==> config.mk <==
export PLATFORM = asap7
export DESIGN_NAME = bv4_inv_pipe
export DESIGN_NICKNAME = d
export VERILOG_FILES = /design/src/rtl/bv4_inv_pipe.sv
export SDC_FILE = /design/constraint.sdc
export NUM_CORES = 1
export LEC_CHECK = 0
export BUFFER_PORTS_ARGS = -buffer_cell BUFx2_ASAP7_75t_R
export CAP_MARGIN = 20
export CORE_MARGIN = 2
export CORE_UTILIZATION = 55
export CORNER = TC
export CTS_BUF_LIST = BUFx8_ASAP7_75t_R
export CTS_CLUSTER_DIAMETER = 30
export DETAILED_ROUTE_END_ITERATION = 12
export GPL_ROUTABILITY_DRIVEN = 0
export GPL_TIMING_DRIVEN = 0
export PLACE_DENSITY = 0.8
export SYNTH_ARGS = -nofsm -noshare
export SYNTH_HDL_FRONTEND = slang
export SYNTH_SLANG_ARGS = --single-unit
==> constraint.sdc <==
# times in ps, capacitances in fF
create_clock -name in_clock -period 560 [get_ports in_clock]
set_input_delay 28 -clock in_clock [delete_from_list [all_inputs] [get_ports in_clock]]
set_output_delay 28 -clock in_clock [all_outputs]
set_load 2 [all_outputs]
==> src/rtl/bv4_inv_pipe.sv <==
// Two-stage pipelined GF(2^4) inverter in normal basis {Gamma_1, Gamma_0}.
// Zero maps to zero. A ready/valid handshake and a result counter wrap the datapath.

package bv4_pkg;
    typedef logic [3:0] bv4_t;
    typedef logic [1:0] bv2_t;
endpackage

// GF(2^2) multiplier in normal basis (W^2, W).
module bv2_mul (
    input  logic [1:0] in_x,
    input  logic [1:0] in_y,
    output logic [1:0] out_z
);
    logic shared;

    always_comb begin
        shared = (in_x[1] ^ in_x[0]) & (in_y[1] ^ in_y[0]);
        out_z  = {(in_x[1] & in_y[1]) ^ shared, (in_x[0] & in_y[0]) ^ shared};
    end
endmodule

// Theta = (G1*G0 + (G1+G0)^2 * N)^-1 over GF(2^2), with N = W^2.
module bv4_comp_theta (
    input  logic [1:0] in_g1,
    input  logic [1:0] in_g0,
    output logic [1:0] out_theta
);
    logic [1:0] sum_sq;
    logic [1:0] scaled;
    logic [1:0] prod;
    logic [1:0] denom;

    bv2_mul u_mul (
        .in_x  (in_g1),
        .in_y  (in_g0),
        .out_z (prod)
    );

    // Squaring is a bit swap in normal basis; inversion in GF(4) is squaring.
    always_comb begin
        sum_sq    = {in_g1[0] ^ in_g0[0], in_g1[1] ^ in_g0[1]};
        scaled    = {sum_sq[0], sum_sq[1] ^ sum_sq[0]};
        denom     = prod ^ scaled;
        out_theta = {denom[0], denom[1]};
    end
endmodule

module bv4_inv_pipe #(
    parameter int COUNT_WIDTH = 8
) (
    input  logic                    in_clock,
    input  logic                    in_reset,
    input  logic                    in_valid,
    output logic                    out_ready,
    input  bv4_pkg::bv4_t           in_a,
    output logic                    out_valid,
    input  logic                    in_ready,
    output bv4_pkg::bv4_t           out_b,
    output logic [COUNT_WIDTH-1:0]  out_count
);
    import bv4_pkg::*;

    logic                   s1_valid_q, s1_valid_d;
    bv2_t                   g1_q, g1_d;
    bv2_t                   g0_q, g0_d;
    bv2_t                   theta_q, theta_d;
    logic                   s2_valid_q, s2_valid_d;
    bv4_t                   b_q, b_d;
    logic [COUNT_WIDTH-1:0] count_q, count_d;

    bv2_t theta_in;
    bv2_t prod_hi;
    bv2_t prod_lo;
    logic s2_en;
    logic s1_en;
    logic in_fire;
    logic out_fire;

    bv4_comp_theta u_theta (
        .in_g1     (in_a[3:2]),
        .in_g0     (in_a[1:0]),
        .out_theta (theta_in)
    );

    bv2_mul u_mul_hi (
        .in_x  (theta_q),
        .in_y  (g0_q),
        .out_z (prod_hi)
    );

    bv2_mul u_mul_lo (
        .in_x  (theta_q),
        .in_y  (g1_q),
        .out_z (prod_lo)
    );

    always_comb begin
        s2_en    = !s2_valid_q || in_ready;
        s1_en    = s2_en || !s1_valid_q;
        in_fire  = in_valid && s1_en;
        out_fire = s2_valid_q && in_ready;

        s1_valid_d = s1_valid_q;
        g1_d       = g1_q;
        g0_d       = g0_q;
        theta_d    = theta_q;
        s2_valid_d = s2_valid_q;
        b_d        = b_q;
        count_d    = count_q;

        if (s1_en) begin
            s1_valid_d = in_fire;
        end
        if (in_fire) begin
            g1_d    = in_a[3:2];
            g0_d    = in_a[1:0];
            theta_d = theta_in;
        end
        if (s2_en) begin
            s2_valid_d = s1_valid_q;
            if (s1_valid_q) begin
                b_d = {prod_hi, prod_lo};
            end
        end
        if (out_fire) begin
            count_d = count_q + COUNT_WIDTH'(1);
        end
    end

    always_ff @(posedge in_clock or posedge in_reset) begin
        if (in_reset) begin
            s1_valid_q <= 1'b0;
            g1_q       <= '0;
            g0_q       <= '0;
            theta_q    <= '0;
            s2_valid_q <= 1'b0;
            b_q        <= '0;
            count_q    <= '0;
        end else begin
            s1_valid_q <= s1_valid_d;
            g1_q       <= g1_d;
            g0_q       <= g0_d;
            theta_q    <= theta_d;
            s2_valid_q <= s2_valid_d;
            b_q        <= b_d;
            count_q    <= count_d;
        end
    end

    assign out_ready = s1_en;
    assign out_valid = s2_valid_q;
    assign out_b     = b_q;
    assign out_count = count_q;
endmodule
# --- After elaboration in Yosys (flattened, before gate mapping) ---
# Index checks and enable logic that the tools add are counted.
word_totals:
  output_inout_bits: 14
  word_cells: 39
  register_bits: 20
  input_bits: 8
op_classes:
  n_reduce_logical: 7
  n_addsub: 1
  bitwise: 24
ops:
  columns: ["operator", "n"]
  rows:
  - ["bitwise XOR 1 bit", 14]
  - ["bitwise AND 1 bit", 9]
  - ["adder 8 x 1 -> 8 bit (second input constant)", 1]
  - ["logical AND 1 bit", 2]
  - ["logical NOT 1 bit", 2]
  - ["logical OR 1 bit", 2]
  - ["AND reduction 2 bit", 1]
  - ["bitwise XOR 2 bit", 1]

# --- Longest topological paths before layout ---
# Gate-level depths: netlist (run 1).
logic_depth:
  depth_word: 4
  ltp_mapped: 5
  depth_no_buf: 4

# --- Hierarchy ---
# A second synthesis (run 1) with hierarchy kept.
unflattened:
  cells_unflattened: 129
  area_unflattened_um2: 17.336
modules_own_cells:
  columns: ["module", "seq_area_each_um2", "n_inst", "area_per_inst_um2", "cells_each"]
  rows:
  - ["bv4_inv_pipe", 7.582, 1, 13.239, 88]
  - ["bv2_mul", 0.000, 3, 1.079, 12]
  - ["bv4_comp_theta", 0.000, 1, 0.860, 5]

# --- Worst setup path before layout (run 1) ---
# OpenSTA, ideal clock, no wires.
synth_path:
  path_type: "register to register"
  startpoint: "reg s2_valid_q (netlist: out_valid)"
  endpoint: "reg count_q[7] (netlist: out_count[7])"
  path_slack_ps: 337.1
  n_path_buf: 0
  synth_period_minus_slack_ps: 222.9
  t_required_ps: 533.8
  setup_time_ps: 26.2
  arrival_ps: 196.7
  stages_incl_launch_ff: 4
  path_cell_list: "DFFASRHQNx1 -> OR5x1 -> OR5x1 -> XNOR2x1"
synth_via:
  elab_chain_cells: 1
synth_lines:
  columns: ["item", "line", "rtl"]
  rows:
  - ["start, declared", "68", "logic s2_valid_q, s2_valid_d;"]
  - ["start signal, assigned", "145", "s2_valid_q <= s2_valid_d;"]
  - ["logical AND 1 bit", "102", "out_fire = s2_valid_q && in_ready;"]
  - ["end signal, assigned", "147", "count_q <= count_d;"]
  - ["end, declared", "70", "logic [COUNT_WIDTH-1:0] count_q, count_d;"]
# No other way between the ends.
# A chain may end at the register's enable or synchronous reset.

# --- Final worst setup path (run 1) ---
layout_path:
  startpoint: "reg s2_valid_q (netlist: out_valid)"
  endpoint: "out out_ready"
layout_via:
  elab_chain_cells: 3
layout_lines:
  columns: ["item", "line", "rtl"]
  rows:
  - ["logical NOT 1 bit", "99", "s2_en = !s2_valid_q || in_ready;"]
  - ["logical OR 1 bit", "99", null]
  - ["logical OR 1 bit", "100", "s1_en = s2_en || !s1_valid_q;"]
  - ["end, declared", "55", "output logic out_ready,"]
# No other way between the ends.

==> results of run 1 <==
-- what timing repair did --
action,in CTS,in global routing
hold endpoints to repair,1,0
gates resized for setup,0,0
hold buffers,1,0
-- power breakdown --
part,total (uW),switching (uW),internal (uW)
sequential,70.3,11.8,58.5
clock,30.6,12.4,18.3
combinational,64.0,31.7,32.3
total,165,55.9,109
-- area by class of cell --
class | instances | area [sq um]
Buffer | 2 | 0.146
Clock buffer | 3 | 0.525
Sequential cell | 20 | 7.58
Timing Repair Buffer | 22 | 1.60
Inverter | 25 | 1.11
Tie cell | 20 | 0.875
Multi-Input combinational cell | 64 | 6.78
Tap cell | 38 | 1.11
Fill cell | 158 | 7.14
-- through the flow --
step	std cells	total power, uW	hold slack (ps)	utilization	setup WS, ps
finish	194	165	11.7	0.734	318
global placement	190	135	47.3	0.712	332
floorplan	131	117	24.8	-	337
CTS	194	167	11.8	0.734	318
detailed placement	190	136	47.8	0.712	330
global route	194	171	12.0	0.734	313
-- worst min path at each step --
stage          startpoint         end  slack (ps)
2_1_floorplan    in_ready   out_valid          25
3_3_place_gp     in_ready   out_valid          47
3_5_place_dp     in_ready   out_valid          48
4_1_cts           in_a[3]     g1_q[1]          12
5_1_grt           in_a[3]     g1_q[1]          12
6_report         in_valid  s1_valid_q          12
-- Yosys cell counts --
| cell type | instances |
|---|---|
| OR4x1 | 1 |
| OR3x1 | 9 |
| DFFASRHQNx1 | 20 |
| NAND2x1 | 4 |
| AND3x1 | 3 |
| OAI21x1 | 2 |
| BUFx2 | 2 |
| XNOR2x2 | 5 |
| INVx1 | 24 |
| AOI21x1 | 3 |
| OA21x2 | 8 |
| INVx2 | 1 |
| OR5x1 | 2 |
| OA211x2 | 1 |
| OR2x2 | 1 |
| TIEHIx1 | 1 |
| AO22x1 | 1 |
| XNOR2x1 | 2 |
| AND2x2 | 2 |
| AO21x1 | 12 |
| AOI22x1 | 4 |
| NOR2x1 | 4 |
-- tightest hold or removal path: cells and delay by family --
family | cells | cell delay [ps]
AND/OR/NAND/NOR | 1 | 9
buffers and inverters | 2 | 33
-- cell families after synthesis --
group | count (synthesis)
buffers and inverters | 27
XOR/XNOR | 7
AO/OA/AOI/OAI | 31
AND/OR/NAND/NOR | 26
other | 1
flip-flops | 20
-- sequential cells by signal, indices dropped and copies added (netlist names) --
name,flops
out_count,8
g0_q,2
g1_q,2
theta_q,2
out_valid,1
out_b,4
s1_valid_q,1
-- per-layer routing --
| metal | GRT usage | up-vias |
|---|---|---|
| M6 | 0 | 0 |
| M3 | 0.0760 | 42 |
| M5 | 0.0103 | 0 |
| M7 | 0 | - |
| M4 | 0.0217 | 14 |
| M1 | - | 430 |
| M2 | 0.0719 | 592 |
==> results_dict.tcl, run 1 <==
set metrics [dict create \
    cts.reportedPaths.clkPinSlew_ps 15 \
    critPathLaunch "out_valid" \
    peakVddDrop_mv 4.04 \
    grt_max_degree 21 \
    worstPathRequired_ps 532 \
    r2r_end "out_count[7]" \
    synth_xor_area_frac 0.0736 \
    routed-wl-m3_um 132 \
    rsz0062_at_grt "false" \
    fin_crit_sh 0.432 \
    syn_inst 112 \
    slew_viol_final 0 \
    hold_viol_final 0 \
    critPathKind "reg2out" \
    p_per_area_nw_per_um2 8360 \
    cts_sinks 20 \
    avgSynthCellArea_sq_um 0.140 \
    worstSetupEndpointType "output port" \
    worstPathArrival_ps 214 \
    wl_m2_um 97 \
    hold_path.class "in2reg" \
    synth_fa_ha_area_frac 0 \
    synthTopCellsByArea "DFFASRHQNx1 (48%), AO21x1 (6.7%), INVx1 (6.7%)" \
    cts_made_buffers 3 \
    final_layout_size_suffix_gt1_frac 0.288 \
    io-pin-count 22 \
    crit_slowest_cell "DFFASRHQNx1" \
    synth_comb_area_leader "compound AO/OA/AOI/OAI gates" \
    max-clock-path-buffers 2 \
    rr_startpoint "out_valid" \
    slowest_delay_ps 76 \
    die-area_sq_um 87.1 \
    synth-compound-area-share 0.209 \
    antenna_cells 0 \
    port-buffer-count 21 \
    synth_top_area_cell "DFFASRHQNx1" \
    cp-start-kind "register" \
    routed_wl_um 258 \
    num_rows 19 \
    fin_tns_setup_ps 0 \
    finalNetCount 166 \
    period_minus_slack_ps 242 \
    grtUsageTotal 0.0369 \
    cap_violations 0 \
    cpLargestDelayFamily "flip-flops" \
    area_growth_pct 26.0 \
    final_area_sq_um 19.7 \
    hold-path-cell-count 3 \
    worst_pin_slew_ps 167 \
    drtAntennaViolNets 0 \
    netlist.area_leader.share 0.484 \
    vias 1078 \
    initial_utilization 0.583 \
    p_leak_uw 0.0118 \
    dpl.hpwl_um 216 \
    max_freq_mhz 4130 \
    clk_latency_ps 44 \
    wl_m4_um 22 \
    status "finished clean" \
    drc 0 \
    path_max_fanout 8 \
    routed.top_layer "M5" \
    cp_num_cells 3 \
    htree_levels 1 \
    grt_overflow_total 0 \
    grt_pass1_vias 994 \
    die_x_um 9.34 \
    cts_tree "built" \
    ys_seq_area_frac 0.484 \
    place_area_sq_um 19.1 \
    final_cell_mix "INVx1 (24), BUFx2 (24), DFFASRHQNx1 (20), TIEHIx1 (20), AO21x1 (12)" \
    dieHeight_um 9.34 \
    syn-cell-area_sq_um 15.7 \
    grt_pass1_wl_um 428 \
    crit_path_cell_trace "OR3x1 > BUFx2 > BUFx2" \
    ys.warnings.count 1 \
    skew_ps 1.83 \
    ys_seq_elements 20 \
    cts_root_buf "BUFx8" \
    path_buf_inv 2 \
    path_common_cell "BUFx2" \
    reg2reg_depth 3 \
    wire_per_inst_um 1.33 \
    ys_types 22 \
    synthSimpleGateAreaFrac 0.150 \
    endpoint "out_ready" \
    drt_iter0_drc 9 \
    r2r_setup_slack_ps 331 \
    setup_violations 0 \
    first_pass_iters 2 \
    cts_setup_buffers 0 \
    slew_headroom 0.478 \
    fp.coreArea_sq_um 26.9 \
    avgViaCountPerCell 5.56 \
]
Power figures use the tool's default switching activity.
==> run 2, diff against run 1 <==
Settings changed: ABC_AREA set to 1, PLACE_DENSITY 0.8 to 0.79.
Clock period 560 ps to 255 ps, I/O delays scaled along.
==> run 2 against run 1 <==
  * Core utilization increased by 0.32 points
  * Synthesized area increased by 12%
  * Clock skew increased by 0.28 ps
  * Routed wire length increased by 7.4%
  * Combinational power increased to 3.1 times the previous value
  * Sequential power increased by 130%
  * Sequential cell count unchanged
  * Worst setup slack got worse by 280 ps
  * Power increased to 2.7 times the previous value
  * Global-route usage increased by 0.13 points
==> results_dict.tcl, run 2 <==
set metrics [dict create \
    status "finished clean" \
    ys.flop_type "DFFASRHQNx1" \
    worstPathArrival_ps 201 \
    hold_buffers 4 \
    crit_path_cell_trace "NOR2x2 > AND2x2 > INVx2 > BUFx2" \
    fin_crit_sh 0.839 \
    clockPowerShare 0.185 \
    die_x_um 9.65 \
    setup_violations 0 \
    clk_latency_ps 45 \
    worstSetupEndpointType "output port" \
    ys_seq_elements 20 \
    initial_utilization 0.584 \
    p_leak_uw 0.0140 \
    yosysMostFrequentCell "DFFASRHQNx1" \
    cp-start-kind "register" \
    switching_share 0.379 \
    final_area_sq_um 22.1 \
    grt_pass1_wl_um 462 \
    area_growth_pct 26.2 \
    layout_commonest_cell "BUFx2" \
    async_reset_ff_frac 1.00 \
    cts_setup_buffers 0 \
    wire_per_inst_um 1.31 \
    ys_top_cells_by_count "DFFASRHQNx1 (20), INVx1 (16), NOR2x1 (14)" \
    slowest_delay_ps 80 \
    netlist.area_leader.share 0.432 \
    peakVddDrop_mv 9.67 \
    drt_iter0_drc 31 \
    path_max_fanout 3 \
    num_rows 20 \
    drc 0 \
    ys.warnings.count 1 \
    htree_levels 1 \
    largest_reg_flops 8 \
    grtUsageTotal 0.0382 \
    grt_overflow_total 0 \
    synth_top_area_cell "DFFASRHQNx1" \
    period_minus_slack_ps 214 \
    comb_power_share 0.444 \
    io-pin-count 22 \
    cts_root_buf "BUFx8" \
    routed_wl_um 277 \
    cts_made_buffers 3 \
    place_area_sq_um 21.1 \
    reg2reg_depth 4 \
    p_per_area_nw_per_um2 20000 \
    final_layout_size_suffix_gt1_frac 0.360 \
    hold_viol_final 0 \
    slew_headroom 0.487 \
    worstPathRequired_ps 242 \
    num-fill-cells 181 \
    cts_tree "built" \
    finalNetCount 181 \
    fp.coreArea_sq_um 30.0 \
    grt_max_degree 21 \
    rsz0062_at_grt "false" \
    port-buffer-count 21 \
    max-clock-path-buffers 2 \
    cts_sinks 20 \
    avgViaCountPerCell 5.28 \
    ys_seq_area_frac 0.432 \
    dpl.hpwl_um 218 \
    holdWs_ps 4.02 \
    worst_pin_slew_ps 164 \
    dieHeight_um 9.65 \
    antenna_cells 0 \
    power_switching_uw 168 \
    slew_viol_final 0 \
    avgSynthCellArea_sq_um 0.143 \
    final_cell_mix "BUFx2 (26), DFFASRHQNx1 (20), TIEHIx1 (20)" \
    cap_violations 0 \
    critPathKind "reg2out" \
    drtAntennaViolNets 0 \
    grt_pass1_vias 1062 \
    syn_inst 123 \
    ys_types 22 \
    max_freq_mhz 4680 \
    crit_slowest_cell "DFFASRHQNx1" \
    skew_ps 2.11 \
    first_pass_iters 3 \
    fin_tns_setup_ps 0 \
    synthTopCellsByArea "DFFASRHQNx1 (43%), XOR2x2 (11%), NOR2x1 (7.0%)" \
    hold-path-cell-count 3 \
    syn-cell-area_sq_um 17.6 \
    post_cts_resized 0 \
    p_int_uw 276 \
    die-area_sq_um 93.1 \
    vias 1120 \
    cts.reportedPaths.clkPinSlew_ps 15 \
    p_seq_frac 0.371 \
    hold_path.class "in2reg" \
]
-- run 2: cell count changes after synthesis, moves of 7 or more --
cell,before,now
OA21x2,8,0
OR3x1,9,2
NOR2x1,4,14
NAND2x1,4,13
XOR2x2,0,12
INVx1,24,16
-- run 2: worst max-delay path: cells and delay by family (launching register included) --
family / cells / cell delay, ps
flops: 1 / 80
simple gates: 2 / 48
buf+inv: 2 / 28
-- run 2: metal layers --
| metal | up-vias | wire length, um | GRT usage |
|---|---|---|---|
| M1 | 453 | - | - |
| M2 | 597 | 104 | 0.0824 |
| M3 | 52 | 134 | 0.0696 |
| M4 | 18 | 26 | 0.0210 |
| M5 | 0 | 12 | 0.0149 |
| M6 | 0 | 0 | 0 |
| M7 | - | 0 | 0 |
-- run 2: through the flow --
stage | cells | power (uW) | util | setup slack [ps]
after floorplan | 142 | 319 | - | 59.1
after global placement | 203 | 362 | 0.702 | 52.4
after detailed placement | 203 | 365 | 0.702 | 49.9
after CTS | 211 | 449 | 0.735 | 40.7
after global routing | 212 | 462 | 0.737 | 35.6
final | 212 | 444 | 0.737 | 41.2
-- run 2: path summary, 6_finish.rpt --
kind,start,to,slack (ps)
min in group asynchronous,in_reset,out_count[5],5
hold reg to reg,out_count[5],out_count[5],67
setup reg to reg,out_valid,out_count[4],48
hold / removal,in_ready,out_valid,4
setup / recovery,out_valid,out_ready,41
max in group asynchronous,in_reset,out_count[2],220
-- run 2: power groups by stage --
stage                     Clock [uW]  Sequential (uW)  Combinational (uW)
after floorplan                    0              163                 156
after global routing            86.6              167                 208
after global placement             0              166                 196
after detailed placement           0              166                 198
after CTS                       83.6              165                 200
final                           82.3              164                 197
-- run 2: logic make-up (layout without fill, tap and decap cells) --
logic type | count (synthesis) | in the layout | share of synthesized area
xor+xnor | 12 | 12 | 0.110
simple gates | 43 | 43 | 0.243
compound gates | 23 | 23 | 0.138
other cells | 1 | 20 | 0.00249
buf+inv | 24 | 54 | 0.0748
flops | 20 | 20 | 0.432
-- run 2: layout make-up --
| type | count | area (sq um) | area share |
|---|---|---|---|
| buffer | 1 | 0.146 | 0.00658 |
| timing repair buffer | 26 | 1.90 | 0.0856 |
| tie | 20 | 0.875 | 0.0395 |
| clock buffer | 4 | 0.700 | 0.0316 |
| sequential | 20 | 7.58 | 0.342 |
| multi-input combinational | 78 | 8.62 | 0.389 |
| inverter | 23 | 1.17 | 0.0527 |
| tap | 40 | 1.17 | 0.0527 |
==> run 3, diff against run 2 <==
Clock period 255 ps to 209 ps, I/O delays scaled along.
==> run 3 against run 2 <==
  * Highest routed layer unchanged
  * Register-to-register slack got worse by 37 ps
  * Sequential share of layout area down 0.49 points
  * Hold slack worse by 1.2 ps
  * Critical path type unchanged
  * Clock skew shrank 0.17 ps
  * Via count grew 2.8%
  * Worst setup slack worse by 35 ps
  * Count of clock-buffer cells in the layout unchanged
==> results_dict.tcl, run 3 (synthesis results as in run 2) <==
set metrics [dict create \
    crit_slowest_cell "DFFASRHQNx1" \
    cts_sinks 20 \
    max-clock-path-buffers 2 \
    wl_m2_um 110 \
    final_core_util 0.748 \
    place_area_sq_um 21.1 \
    reg2reg_depth 6 \
    avgViaCountPerCell 5.38 \
    cts.reportedPaths.clkPinSlew_ps 15 \
    skew_ps 1.95 \
    final_cell_mix "BUFx2 (25), DFFASRHQNx1 (20), TIEHIx1 (20)" \
    max_freq_mhz 4930 \
    drt_iter0_drc 27 \
    worstPathArrival_ps 193 \
    hold-path-cell-count 3 \
    clk_latency_ps 45 \
    p_per_area_nw_per_um2 24300 \
    path_max_fanout 3 \
    num_rows 20 \
    worst_pin_slew_ps 169 \
    area_growth_pct 28.0 \
    drc 0 \
    drtAntennaViolNets 0 \
    finalNetCount 183 \
    hold_path.class "in2reg" \
    period_minus_slack_ps 203 \
    setup_violations 0 \
    final_layout_size_suffix_gt1_frac 0.368 \
    hold_viol_final 0 \
    worstPathRequired_ps 199 \
    initial_utilization 0.584 \
    cap_violations 0 \
    crit_path_cell_trace "BUFx3 > NOR2x2 > AND2x4 > INVx3 > BUFx6f" \
    p_leak_uw 0.0145 \
    status "finished clean" \
    slew_viol_final 0 \
    antenna_cells 0 \
    cts_tree "built" \
    slew_headroom 0.471 \
    grt_pass1_wl_um 471 \
    fp.coreArea_sq_um 30.0 \
    rsz0062_at_grt "false" \
    total_power_uw 545 \
    grtUsageTotal 0.0388 \
    vias 1151 \
    cts_root_buf "BUFx8" \
    dpl.hpwl_um 218 \
    fin_tns_setup_ps 0 \
    htree_levels 1 \
    fin_crit_sh 0.971 \
    grt_pass1_vias 1071 \
    io-pin-count 22 \
    routed-wl-m3_um 139 \
    fin_cells 214 \
    critPathKind "reg2out" \
    path_buf_inv 3 \
    die-area_sq_um 93.1 \
    cp-start-kind "register" \
    dieHeight_um 9.65 \
    wl_m4_um 25 \
    cp_num_cells 5 \
    worstSetupEndpointType "output port" \
    final_area_sq_um 22.5 \
    wire_per_inst_um 1.34 \
    routed_wl_um 287 \
    grt_overflow_total 0 \
    placed_cells 203 \
    largest_reg_flops 8 \
    slowest_delay_ps 63 \
    layout_commonest_cell "BUFx2" \
    peakVddDrop_mv 11.8 \
    grt_max_degree 21 \
    first_pass_iters 2 \
    cpLargestDelayFamily "flip-flops" \
    port-buffer-count 21 \
    die_x_um 9.65 \
    cts_made_buffers 3 \
]
==> run 3: path summary, 6_finish.rpt <==
path | from | slack [ps] | endpoint
setup / recovery | out_valid | 6 | out_ready
hold / removal | in_ready | 3 | out_valid
setup reg to reg | out_valid | 11 | theta_q[1]
hold reg to reg | out_count[5] | 68 | out_count[5]
max in group asynchronous | in_reset | 173 | out_b[1]
min in group asynchronous | in_reset | 3 | out_count[6]
==> run 3: final cells by class <==
cell class	count	area, sq um
Inverter	23	1.18
Timing Repair Buffer	28	2.14
Fill cell	175	7.57
Tie cell	20	0.875
Sequential cell	20	7.58
Buffer	1	0.146
Multi-Input combinational cell	78	8.68
Clock buffer	4	0.700
Tap cell	40	1.17
==> run 3: per-stage QoR <==
| step | setup WS (ps) | hold slack (ps) |
|---|---|---|
| after global placement | 6.39 | 35.7 |
| after global routing | 1.30 | 1.10 |
| after detailed placement | 3.92 | 36.0 |
| after floorplan | 13.1 | 15.9 |
| after CTS | 0.546 | 2.28 |
| final | 5.96 | 2.78 |
==> run 3: tightest hold or removal path: cells and delay by family <==
kind                   cells  cell delay [ps]
AO/OA/AOI/OAI              1               20
buffers and inverters      2               31
==> run 3: timing repair <==
action                     CTS  global route
pin swaps                    1             3
hold endpoints to repair     7             0
setup endpoints to repair    1             2
hold buffers                 5             0
resized for setup            2             2
setup buffers                0             2
==> run 3: where the power goes <==
part | leakage [uW] | internal, uW | switching, uW | total [uW]
registers | 0.00354 | 157 | 42.7 | 200
logic | 0.0100 | 116 | 128 | 244
clock network | 0.000955 | 64.8 | 35.8 | 101
==> run 3: routing by layer <==
| layer | track usage | vias to the layer above | share of wire |
|---|---|---|---|
| M4 | 0.0206 | 18 | 0.087 |
| M3 | 0.0709 | 47 | 0.48 |
| M2 | 0.0844 | 629 | 0.38 |
| M5 | 0.0149 | 0 | 0.042 |
| M1 | - | 457 | - |
| M6 | 0 | 0 | 0 |
| M7 | 0 | - | 0 |
